==> src/rtl/flt_pkg.sv <==
// Shared constants, state encoding and number format for the half-precision adder.
package flt_pkg;

   localparam int unsigned EXP_W     = 5;
   localparam int unsigned FRAC_W    = 10;
   localparam int unsigned BIAS      = 15;
   localparam int unsigned EXP_MAX   = 2 * BIAS + 1;
   localparam int unsigned MEM_DEPTH = 256;

   localparam logic [7:0] OP_A_ADDR = 8'd128;
   localparam logic [7:0] OP_B_ADDR = 8'd130;
   localparam logic [7:0] RES_ADDR  = 8'd132;

   typedef enum logic [3:0] {
      StIdle,
      StRdA0,
      StRdA1,
      StRdB0,
      StRdB1,
      StAlign,
      StAdd,
      StNorm,
      StWr0,
      StWr1,
      StDone
   } state_e;

   typedef struct packed {
      logic              sign;
      logic [EXP_W-1:0]  exp;
      logic [FRAC_W-1:0] frac;
   } fp16_t;

   // Number of zeros above the leading one of an 11-bit mantissa (11 when zero).
   function automatic logic [3:0] lzc11(input logic [10:0] v);
      logic [3:0] n;
      n = 4'd11;
      for (int i = 0; i < 11; i++) begin
         if (v[i]) n = 4'(10 - i);
      end
      return n;
   endfunction

endpackage

==> src/rtl/data_mem.sv <==
// Byte-wide data memory: synchronous write, combinational read, contents survive reset.
module data_mem
   import flt_pkg::*;
(
   input  logic       clk_i,
   input  logic       we_i,
   input  logic [7:0] addr_i,
   input  logic [7:0] wdata_i,
   output logic [7:0] rdata_o
);

   logic [7:0] my_memory [0:MEM_DEPTH-1];

   always_ff @(posedge clk_i) begin
      if (we_i) my_memory[addr_i] <= wdata_i;
   end

   assign rdata_o = my_memory[addr_i];

endmodule

==> src/rtl/flt_flt.sv <==
// Standalone half-precision adder: reads two operands from its own memory, stores the sum.
module flt_flt
   import flt_pkg::*;
(
   input  logic clk,
   input  logic reset,
   output logic done
);

   state_e      state_q, state_d;
   fp16_t       a_q, a_d, b_q, b_d, res_q, res_d;
   logic        sign_q, sign_d, sub_q, sub_d, done_q, done_d;
   logic [4:0]  exp_q, exp_d;
   logic [10:0] big_q, big_d, sml_q, sml_d;
   logic [11:0] sum_q, sum_d;

   logic        mem_we;
   logic [7:0]  mem_addr, mem_wdata, mem_rdata;

   logic [4:0]  ea, eb, e_diff;
   logic [10:0] ma, mb, sml_raw, sml_sh;
   logic        a_big;
   logic [3:0]  lz;
   logic [5:0]  e_inc;
   logic [9:0]  norm_m;
   fp16_t       norm_res;

   data_mem data_mem1 (
      .clk_i  (clk),
      .we_i   (mem_we),
      .addr_i (mem_addr),
      .wdata_i(mem_wdata),
      .rdata_o(mem_rdata)
   );

   // Denormal inputs align as exponent 1 with a zero hidden bit.
   always_comb begin : p_align
      ea      = (a_q.exp == '0) ? 5'd1 : a_q.exp;
      eb      = (b_q.exp == '0) ? 5'd1 : b_q.exp;
      ma      = {(a_q.exp != '0), a_q.frac};
      mb      = {(b_q.exp != '0), b_q.frac};
      a_big   = {ea, ma} >= {eb, mb};
      e_diff  = a_big ? (ea - eb) : (eb - ea);
      sml_raw = a_big ? mb : ma;
      sml_sh  = (e_diff >= 5'd12) ? '0 : (sml_raw >> e_diff);
   end

   always_comb begin : p_norm
      lz       = lzc11(sum_q[10:0]);
      e_inc    = {1'b0, exp_q} + 6'd1;
      norm_m   = 10'(sum_q[10:0] << lz);
      norm_res = '0;
      if (sum_q == '0) begin
         norm_res = '0;
      end else if (!sub_q) begin
         if (sum_q[11]) begin
            if (e_inc > 6'(EXP_MAX)) norm_res = {sign_q, 5'h1f, 10'h3ff};
            else                     norm_res = {sign_q, e_inc[4:0], sum_q[10:1]};
         end else begin
            // Only two denormals can add without reaching the hidden bit.
            norm_res = {sign_q, (sum_q[10] ? exp_q : 5'd0), sum_q[9:0]};
         end
      end else if ({1'b0, exp_q} <= {2'b00, lz}) begin
         norm_res = '0;
      end else begin
         norm_res = {sign_q, exp_q - {1'b0, lz}, norm_m};
      end
   end

   always_comb begin : p_mem
      mem_we    = 1'b0;
      mem_addr  = OP_A_ADDR;
      mem_wdata = res_q[15:8];
      unique case (state_q)
         StRdA1:  mem_addr = OP_A_ADDR + 8'd1;
         StRdB0:  mem_addr = OP_B_ADDR;
         StRdB1:  mem_addr = OP_B_ADDR + 8'd1;
         StWr0: begin
            mem_we   = 1'b1;
            mem_addr = RES_ADDR;
         end
         StWr1: begin
            mem_we    = 1'b1;
            mem_addr  = RES_ADDR + 8'd1;
            mem_wdata = res_q[7:0];
         end
         default: ;
      endcase
   end

   always_comb begin : p_next
      state_d = state_q;
      a_d     = a_q;
      b_d     = b_q;
      sign_d  = sign_q;
      exp_d   = exp_q;
      big_d   = big_q;
      sml_d   = sml_q;
      sub_d   = sub_q;
      sum_d   = sum_q;
      res_d   = res_q;
      done_d  = done_q;
      unique case (state_q)
         StIdle: state_d = StRdA0;
         StRdA0: begin
            a_d[15:8] = mem_rdata;
            state_d   = StRdA1;
         end
         StRdA1: begin
            a_d[7:0] = mem_rdata;
            state_d  = StRdB0;
         end
         StRdB0: begin
            b_d[15:8] = mem_rdata;
            state_d   = StRdB1;
         end
         StRdB1: begin
            b_d[7:0] = mem_rdata;
            state_d  = StAlign;
         end
         StAlign: begin
            sign_d  = a_big ? a_q.sign : b_q.sign;
            exp_d   = a_big ? ea : eb;
            big_d   = a_big ? ma : mb;
            sml_d   = sml_sh;
            sub_d   = a_q.sign ^ b_q.sign;
            state_d = StAdd;
         end
         StAdd: begin
            sum_d   = sub_q ? ({1'b0, big_q} - {1'b0, sml_q}) : ({1'b0, big_q} + {1'b0, sml_q});
            state_d = StNorm;
         end
         StNorm: begin
            res_d   = norm_res;
            state_d = StWr0;
         end
         StWr0: state_d = StWr1;
         StWr1: begin
            done_d  = 1'b1;
            state_d = StDone;
         end
         StDone: ;
         default: state_d = StIdle;
      endcase
   end

   always_ff @(posedge clk or negedge reset) begin
      if (!reset) begin
         state_q <= StIdle;
         a_q     <= '0;
         b_q     <= '0;
         sign_q  <= 1'b0;
         exp_q   <= '0;
         big_q   <= '0;
         sml_q   <= '0;
         sub_q   <= 1'b0;
         sum_q   <= '0;
         res_q   <= '0;
         done_q  <= 1'b0;
      end else begin
         state_q <= state_d;
         a_q     <= a_d;
         b_q     <= b_d;
         sign_q  <= sign_d;
         exp_q   <= exp_d;
         big_q   <= big_d;
         sml_q   <= sml_d;
         sub_q   <= sub_d;
         sum_q   <= sum_d;
         res_q   <= res_d;
         done_q  <= done_d;
      end
   end

   assign done = done_q;

endmodule

==> config.mk <==
export PLATFORM = ihp-sg13g2
export DESIGN_NAME = flt_flt
export DESIGN_NICKNAME = d
export VERILOG_FILES = /design/src/rtl/flt_pkg.sv /design/src/rtl/data_mem.sv /design/src/rtl/flt_flt.sv
export SDC_FILE = /design/constraint.sdc
export NUM_CORES = 1
export LEC_CHECK = 0
export BUFFER_PORTS_ARGS = -buffer_cell sg13g2_buf_2
export CORE_AREA = 20 20 83 86
export CTS_CLUSTER_SIZE = 7
export DETAILED_ROUTE_END_ITERATION = 8
export DIE_AREA = 0 0 103 106
export GPL_ROUTABILITY_DRIVEN = 0
export REMOVE_ABC_BUFFERS = 1
export SLEW_MARGIN = 20
export SYNTH_ARGS = -nofsm -noshare
export SYNTH_HDL_FRONTEND = slang
export SYNTH_SLANG_ARGS = --single-unit
==> constraint.sdc <==
create_clock -name clk -period 0.8 [get_ports clk]
set_clock_uncertainty 0.1 [all_clocks]
set_input_delay 0.08 -clock clk [delete_from_list [all_inputs] [get_ports clk]]
set_output_delay 0.08 -clock clk [all_outputs]
set_load 0.1 [all_outputs]
# --- Word level (Yosys, flattened, before mapping) ---
# Index checks and enable logic that the tools add are counted.
op_classes:
  eq_ne: 10
  n_mux: 1
  n_reduce_logical: 1
ops:
  columns: ["cell", "count"]
  rows:
  - ["case mux 4 bit (11 select lines)", 1]
  - ["== test 4 x 3 -> 1 bit, second input constant", 4]
  - ["== test 4 bit, second input constant", 3]
  - ["== test 4 x 2 -> 1 bit, second input constant", 2]
  - ["== test 4 x 1 -> 1 bit, second input constant", 1]
  - ["zero test 4 bit", 1]
word_totals:
  reg_bits: 5
  inputBits: 2
  output_inout_bits: 1
  elab_cells: 14

# --- Longest topological paths before layout ---
# Gate-level depths: netlist of run 1.
depth:
  depth_word: 2
  mapped_depth: 2
  depth_no_buf: 2

# --- Worst setup path before layout of run 1 ---
# No wires, ideal clock.
synth_timing:
  path_type: "reg-to-reg"
  start: "register, netlist name done"
  end: "register done_q, in the netlist done"
  setup_time_ns: 0.127
  arrival_time_ns: 0.561
  t_required_ns: 0.573
  slack_ns: 0.012
  path_stages_with_launch: 3
  path_buffers: 0
  period_less_slack_ns: 0.788
  path_cell_list: "dfrbpq_1 > inv_1 > o21ai_1"
synth_lines:
  columns: ["item", "line_no", "text"]
  rows:
  - ["to (signal assigned)", "flt_flt.sv:171", "done_q <= done_d;"]
  - ["to (decl)", "flt_flt.sv:12", "logic sign_q, sign_d, sub_q, sub_d, done_q, done_d;"]

# --- Final worst setup path of run 1 ---
layout_timing:
  start: "register done_q, in the netlist done"
  end: "output done"
layout_lines:
  columns: ["item", "line_no", "text"]
  rows:
  - ["to (decl)", "flt_flt.sv:7", "output logic done"]
# No word-level cell between the ends.

==> results.md, run 1 <==
* Setup TNS at 0 ns
* Routed Antenna Nets at 0
* Fmax at between 1000 and 1500 MHz
* Hold-fix buffers, CTS at 0
* Max stage delay on crit path at 0.21 ns
* Internal at 394 uW
* Vias per cell at 4.96
* Clk sinks at 5
* Most instantiated cells after synthesis: dfrbpq_1, a21oi_1, mux2_1
* Hold Crit Class: in -> async
* Grt ovf at 0
* First-pass GRT wire length at 777 um
* Largest net degree at the start of global routing at 7
* Layout area overhead at 13.2%
* R2R cell count at 2
* DRC violation total after the first TritonRoute iteration at 16
* MaxCap Viol Count at 0
* Post-synthesis register bit count at 5
* CP Buf/Inv Count at 1
* Number of diodes at 0
* Worst R2R Start: state_q[3]
* N_taps at 0
* Final setup vio count at 0
* Clock transition at path regs at 0.04 ns
* Pwr dens at 1050 nW/um^2
* Number of setup buffers added after CTS at 0
* Share of cells above drive strength 1 at 29.2%
* Final period utilization at between 80 and 90%
* Clock power frac at 30.0%
* Htree depth at 1
* Layout Nets at 27
* Sw frac at 13.7%
* Vias in the first global route at 139
* Final Power at 457 uW
* Die height at 106 um
* Seq/Total Area, Yosys at 63.7%
* DR pass1 iterations at 2
* Gate Count Post-Synth at 18
* Leak pwr at 0.209 uW
* Worst setup EP type: output port
* Count leader, synth: dfrbpq_1
* CTS tree: built
* CP Cell Sequence: buf_2
* Root Driver: buf_2
* Horiz. Die Dim at 103 um
* Ys Warns at 1
* Max Root-Sink Buffers at 2
* Cts repair resizes at 0
* Final HPWL DP at 344 um
* Placed insts at 20
* Worst path arrival time at 0.54 ns
* Drt drc at 0
* Unrepaired setup endpoints after global routing: false
* Max-fanout violation count at 0
* VDD IR max at roughly 1.2 mV
* Crit path max fanout at 2
* Worst setup path class: reg -> out
* Worst Tran Pin Value at ~0.21 ns
* Core Footprint at 3770 um^2
* DRT Wirelength at 453 um
* Wirelength per Cell at between 15 and 20 um
* Initial Util at about a tenth
* Worst path depth at 1
* Avg Cell Area, Syn at 21.4 um^2
* Number of I/O port buffers at 2
* Final Hold Fails at 0
* Post-synth top flop: dfrbpq_1
* Flop2flop setup slack at 0.13 ns
* Combinational cell fraction of total power at 0.9%
* Area leader, netlist: dfrbpq_1
* Net Switching at 62.6 uW
* Standard-cell rows at 16
* Synthesized area at 385 um^2
* Minimum clock period at 0.717 ns
* RR Endpoint: state_q[3]
* GRT Util Overall at 0.751%
* I/O pin count at 3
* Run status: completed
* CP delay by family, top: buffers and inverters
* Max Slew Vio Count at 0
* Slew HR at 91.4%
* Initial antenna violation count at 0
* Top cell type's share of synthesized area at around 64%
* Final cell count without fillers at 24
* Critical path's slowest cell: buf_2
* Total number of vias at roughly 120
* Critical path startpoint category: flip-flop
* Clk Latency, worst-skew pair at 0.14 ns
* DIE AREA at 10900 um^2
* CTS buffer count at 3
* Synth unique cells at 12
* CP Data Required Time at 0.62 ns
* Synth top area cells: dfrbpq_1, mux2_1, a21oi_1
* Register share of total power at 69.1%
per-layer routing:
| layer | up-vias | wire length [um] | global-route usage, % |
|---|---|---|---|
| Metal3 | 0 | 221 | 1.35 |
| Metal4 | 0 | 0 | 0 |
| Metal5 | - | 0 | 0 |
| Metal1 | 74 | - | - |
| Metal2 | 45 | 231 | 1.70 |
power by group through the flow:
stage / clock network, uW / registers, uW / logic [uW]
6_report: 137 / 316 / 4.24
5_1_grt: 152 / 315 / 4.58
3_3_place_gp: 0 / 319 / 4.25
3_5_place_dp: 0 / 319 / 4.27
2_1_floorplan: 0 / 319 / 0.00189
4_1_cts: 140 / 316 / 4.27
cells in the final DEF, fill, tap and decap left out, drive strengths merged:
master	n
a21oi	2
buf	5
dfrbpq	5
inv	2
mux2	2
nand2	2
nor2	1
nor2b	2
o21ai	1
or2	1
xnor2	1
logic make-up (layout without fill, tap and decap cells):
family	count (synthesis)	in the layout	share of synthesized area, %
AOI/OAI and AO/OA	3	3	7.08
xor gates and xnor gates	1	1	3.77
muxes	2	2	9.43
DFF	5	5	63.7
buffers and inverters	1	7	1.42
and+or+nand+nor	6	6	14.6
how the worst max path moves through the flow:
stage               startpoint    endpoint
CTS                       done        done
detailed placement  state_q[3]  state_q[3]
finish                    done        done
floorplan                 done        done
global route              done        done
global placement    state_q[3]  state_q[3]
stage by stage:
stage	hold WS (ns)	worst slack, ns	utilization [%]	instance area [um^2]
after detailed placement	0.172	0.130	10.7	403
final	0.0510	0.0827	11.5	435
after CTS	0.0471	0.0692	11.5	435
after global placement	0.174	0.141	10.7	403
after floorplan	0.0770	0.0118	-	385
after global routing	0.0431	0.0407	11.5	435
cell type report:
cell class,instances,area [um^2]
clock buffer,3,27.2
multi-input combinational,12,134
sequential,5,245
fill,284,3340
timing repair buffer,2,18.1
inverter,1,5.44
clock inverter,1,5.44
state kept, by name, indices dropped and copies added, names as in the netlist:
signal	count
state_q	4
done	1
(Power assumes the default switching activity.)
==> run 2: changes to the inputs <==
--- a/config.mk
+++ b/config.mk
@@ -11,6 +11,7 @@
 export DETAILED_ROUTE_END_ITERATION = 8
 export DIE_AREA = 0 0 103 106
 export GPL_ROUTABILITY_DRIVEN = 0
+export PLACE_DENSITY = 0.3
 export REMOVE_ABC_BUFFERS = 1
 export SLEW_MARGIN = 20
 export SYNTH_ARGS = -nofsm -noshare
==> run 2 against run 1 <==
Effect of this change: wire length grew 20%; final area is the same; non-clock buffer count is the same; core utilization unchanged; total power up 1.8%; setup slack worse by 0.0068 ns; hold slack gained 0.0031 ns; sequential share of layout area unchanged.
==> results.md, run 2 (synthesis results as in run 1) <==
* Flop2flop setup slack at 0.12 ns
* CP Capture Point: done
* Drt drc at 0
* Critical Path Start: done
* CP delay by family, top: buffers and inverters
* R2R cell count at 2
* Hold-fix buffers, CTS at 0
* GRT Util Overall at 0.896%
* Crit path max fanout at 2
* Number of I/O port buffers at 2
* Vias per cell at ~5.6
* Run status: completed
* Max Root-Sink Buffers at 2
* Pwr dens at 1070 nW/um^2
* Max-fanout violation count at 0
* CTS tree: built
* Grt ovf at 0
* Wirelength per Cell at around 23 um
* RR Endpoint: state_q[3]
* Max stage delay on crit path at between 0.2 and 0.25 ns
* Horiz. Die Dim at slightly above 100 um
* Routed Antenna Nets at 0
* Clk Latency, worst-skew pair at 0.14 ns
* Fmax at roughly 1400 MHz
* Worst slack, placed at 0.130 ns
* Number of diodes at 0
* Wl on Metal2 at 302 um
* Final period utilization at 90.5%
* Clk sinks at 5
* Worst path depth at 1
* Htree depth at 1
* Share of cells above drive strength 1 at between 20% and 30%
* Final HPWL DP at 408 um
* Worst path arrival time at 0.54 ns
* Hold Crit Class: in -> async
* Largest net degree at the start of global routing at 7
* DRT Wirelength at 544 um
* Cts repair resizes at 0
* Root Driver: buf_2
* Seq. cell area at 245 um^2
* Layout Nets at 27
* MaxCap Viol Count at 0
* Final Hold Fails at 0
* WL Metal4 at about 5 um
* Final setup vio count at 0
* Max reg flops at 4
* Initial Util at 10.2%
* Standard-cell rows at 16
* DR pass1 iterations at 2
* DIE AREA at 10900 um^2
* CTS buffer count at 3
* CP Data Required Time at between 0.6 and 0.7 ns
* CP Cell Sequence: buf_2
* Multi-input logic area at between 100 and 150 um^2
* Worst setup path class: reg -> out
* Reg with most FFs: state_q
* Vias in the first global route at approximately 130
* Worst setup EP type: output port
* Leak pwr at roughly 0.21 uW
* Total number of vias at 134
* Metal3 WL post-DR at 236 um
* Clock transition at path regs at around 0.040 ns
* Final worst slack at 0.0759 ns
* Fillers at slightly below 300
* I/O pin count at 3
* VDD IR max at 1.00 mV
* Worst Tran Pin Value at 0.216 ns
* Minimum clock period at 0.724 ns
* Initial antenna violation count at 0
* Number of setup buffers added after CTS at 0
* Critical path startpoint category: flip-flop
* Layout area overhead at 13.2%
* Die height at 106 um
* N_taps at 0
* DRC violation total after the first TritonRoute iteration at 6
* Max Slew Vio Count at 0
* Unrepaired setup endpoints after global routing: false
* First-pass GRT wire length at between 800 and 900 um
* CP Buf/Inv Count at 1
* Worst R2R Start: state_q[3]
* Top layer used by detailed routing: Metal4
* Critical path's slowest cell: buf_2
* Slew HR at 91.4%
* Most frequent cells in the layout: buf_2, dfrbpq_1, a21oi_1, mux2_1, inv_1
* Core Footprint at 3770 um^2
* Setup TNS at 0 ns
-- run 2: cell counts in the layout (fill, tap and decap cells not counted) --
Identical to the previous run, type by type.
-- run 2: stage by stage --
step	cell area, um^2	instances	utilization [%]	power (uW)	hold slack (ns)
after floorplan	385	18	-	319	0.0770
after CTS	435	24	11.5	466	0.0507
after detailed placement	403	20	10.7	324	0.173
after global placement	403	20	10.7	323	0.174
after global routing	435	24	11.5	481	0.0543
final	435	24	11.5	465	0.0541
-- run 2: worst min-delay path by stage --
stage | from | to | cells past startpoint
after floorplan | reset | done | 0
after global placement | done | done | 2
after detailed placement | done | done | 2
after CTS | reset | done | 1
after global routing | reset | done | 1
final | reset | done | 1
-- run 2: layer usage --
metal | track usage (%) | vias to the layer above
Metal1 | - | 74
Metal2 | 2.39 | 58
Metal3 | 1.35 | 2
Metal4 | 0 | 0
Metal5 | 0 | -
-- run 2: where the power goes --
| group | total [uW] | switching, uW | internal (uW) |
|---|---|---|---|
| sequential | 316 | 0 | 316 |
| clock | 145 | 67.7 | 77.3 |
| combinational | 4.62 | 3.31 | 1.31 |
-- run 2: final cells by class --
| type | instances | share of cell area (%) |
|---|---|---|
| Clock buffer | 3 | 6.25 |
| Timing Repair Buffer | 2 | 4.17 |
| Clock inverter | 1 | 1.25 |
| Sequential cell | 5 | 56.3 |
| Inverter | 1 | 1.25 |
| Multi-Input combinational cell | 12 | 30.8 |
==> run 3: changes to the inputs <==
==> constraint.sdc (replaced) <==
create_clock -name clk -period 0.9 [get_ports clk]
set_clock_uncertainty 0.1 [all_clocks]
set_input_delay 0.09 -clock clk [delete_from_list [all_inputs] [get_ports clk]]
set_output_delay 0.09 -clock clk [all_outputs]
set_load 0.1 [all_outputs]
==> run 3 against run 2 <==
Effect of this change: global-route usage fell by 0.077 points; setup slack improved by 0.096 ns; critical endpoint unchanged; die area did not move; sequential cell count is the same; core utilization unchanged; via count up 1.5%; critical path depth is the same; total power fell by 11%; first-iteration DRC count grew to 3.3 times the previous value; non-clock buffer count unchanged.
==> results.md, run 3 (synthesis results as in run 1) <==
* Run status: completed
* Largest net degree at the start of global routing at 7
* Number of setup buffers added after CTS at 0
* Setup TNS at 0 ns
* Placed inst area at between 400 and 500 um^2
* Vias per cell at 5.67
* RR Endpoint: state_q[3]
* Number of I/O port buffers at 2
* Hold-fix buffers, CTS at 0
* Final setup vio count at 0
* Share of cells above drive strength 1 at 29.2%
* Register share of total power at 67.8%
* Cts repair resizes at 0
* Drt drc at 0
* Combinational cell fraction of total power at 0.9%
* CTS tree: built
* Most frequent cells in the layout: buf_2, dfrbpq_1, a21oi_1, mux2_1, inv_1
* Internal at 350 uW
* Htree depth at 1
* Worst setup EP type: output port
* Initial antenna violation count at 0
* Final instance area at 435 um^2
* Horiz. Die Dim at roughly 100 um
* Sw frac at 15.3%
* Layout Nets at 27
* Clk Latency, worst-skew pair at 0.15 ns
* Worst R2R Start: state_q[3]
* Max reg flops at 4
* Routed Antenna Nets at 0
* Max Slew Vio Count at 0
* Vias in the first global route at between 100 and 150
* Slew HR at 91.4%
* R2R cell count at 2
* Worst hold-check slack at approximately 0.053 ns
* Total number of vias at between 100 and 150
* Flop2flop setup slack at 0.22 ns
* DRC violation total after the first TritonRoute iteration at 20
* Leak pwr at around 0.21 uW
* First-pass GRT wire length at 784 um
* Pwr dens at 950 nW/um^2
* Layout area overhead at 13.2%
* Max stage delay on crit path at between 0.2 and 0.25 ns
* Max Root-Sink Buffers at 2
* Critical path's slowest cell: buf_2
* Worst setup path class: reg -> out
* Clk sinks at 5
* Unrepaired setup endpoints after global routing: false
* Standard-cell rows at 16
* Worst path arrival time at 0.54 ns
* Grt ovf at 0
* Wirelength per Cell at 20.1 um
* Util after Layout at 11.5%
* GRT Util Overall at 0.819%
* Minimum clock period at 0.728 ns
* VDD IR max at 2.97 mV
* Hold Crit Class: in -> async
* Crit path max fanout at 2
* Net Switching at 63.3 uW
* Clock transition at path regs at 0.04 ns
* Reg with most FFs: state_q
* CTS buffer count at 3
* I/O pin count at 3
* N_taps at 0
* Fmax at 1370 MHz
* DRT Wirelength at 482 um
* Worst Tran Pin Value at between 0.2 and 0.25 ns
* Core Footprint at between 3000 and 4000 um^2
* Clock power frac at a little under a third
* CP delay by family, top: buffers and inverters
* Die height at approximately 110 um
* CP Cell Sequence: buf_2
* Max-fanout violation count at 0
* CP Buf/Inv Count at 1
* CP Data Required Time at 0.71 ns
* Final period utilization at 80.9%
* MaxCap Viol Count at 0
* Root Driver: buf_2
* Fillers at 287
* Number of diodes at 0
* DR pass1 iterations at 2
* Initial Util at 10.2%
* Critical path startpoint category: flip-flop
* Final Hold Fails at 0
* DIE AREA at 10900 um^2
[run 3: worst max-delay path by stage]
stage,end,start,cells past startpoint
finish,done,done,1
global placement,state_q[3],state_q[3],2
global route,done,done,1
detailed placement,state_q[3],state_q[3],2
CTS,done,done,1
floorplan,done,done,2
[run 3: power by group through the flow]
stage / logic (uW) / registers [uW] / clock network (uW)
after floorplan: 0.00189 / 284 / 0
after global placement: 3.80 / 284 / 0
after detailed placement: 3.85 / 284 / 0
after CTS: 3.93 / 280 / 131
after global routing: 4.08 / 280 / 148
final: 3.79 / 280 / 130
[run 3: per-layer routing]
layer | wire [um] | track usage, % | vias up
Metal1 | - | - | 74
Metal2 | 192 | 1.61 | 60
Metal3 | 280 | 1.65 | 2
Metal4 | 9 | 0 | 0
Metal5 | 0 | 0 | -
[run 3: cell type report]
| type | instances | area [um^2] | share of cell area [%] |
|---|---|---|---|
| multi-input combinational | 12 | 134 | 30.8 |
| inverter | 1 | 5.44 | 1.25 |
| sequential | 5 | 245 | 56.3 |
| timing repair buffer | 2 | 18.1 | 4.17 |
| clock buffer | 3 | 27.2 | 6.25 |
| clock inverter | 1 | 5.44 | 1.25 |
[run 3: stage by stage]
stage	cells	power, uW	setup WS [ns]
floorplan	18	284	0.112
global placement	20	287	0.255
detailed placement	20	287	0.241
CTS	24	416	0.162
global route	24	432	0.137
finish	24	414	0.172
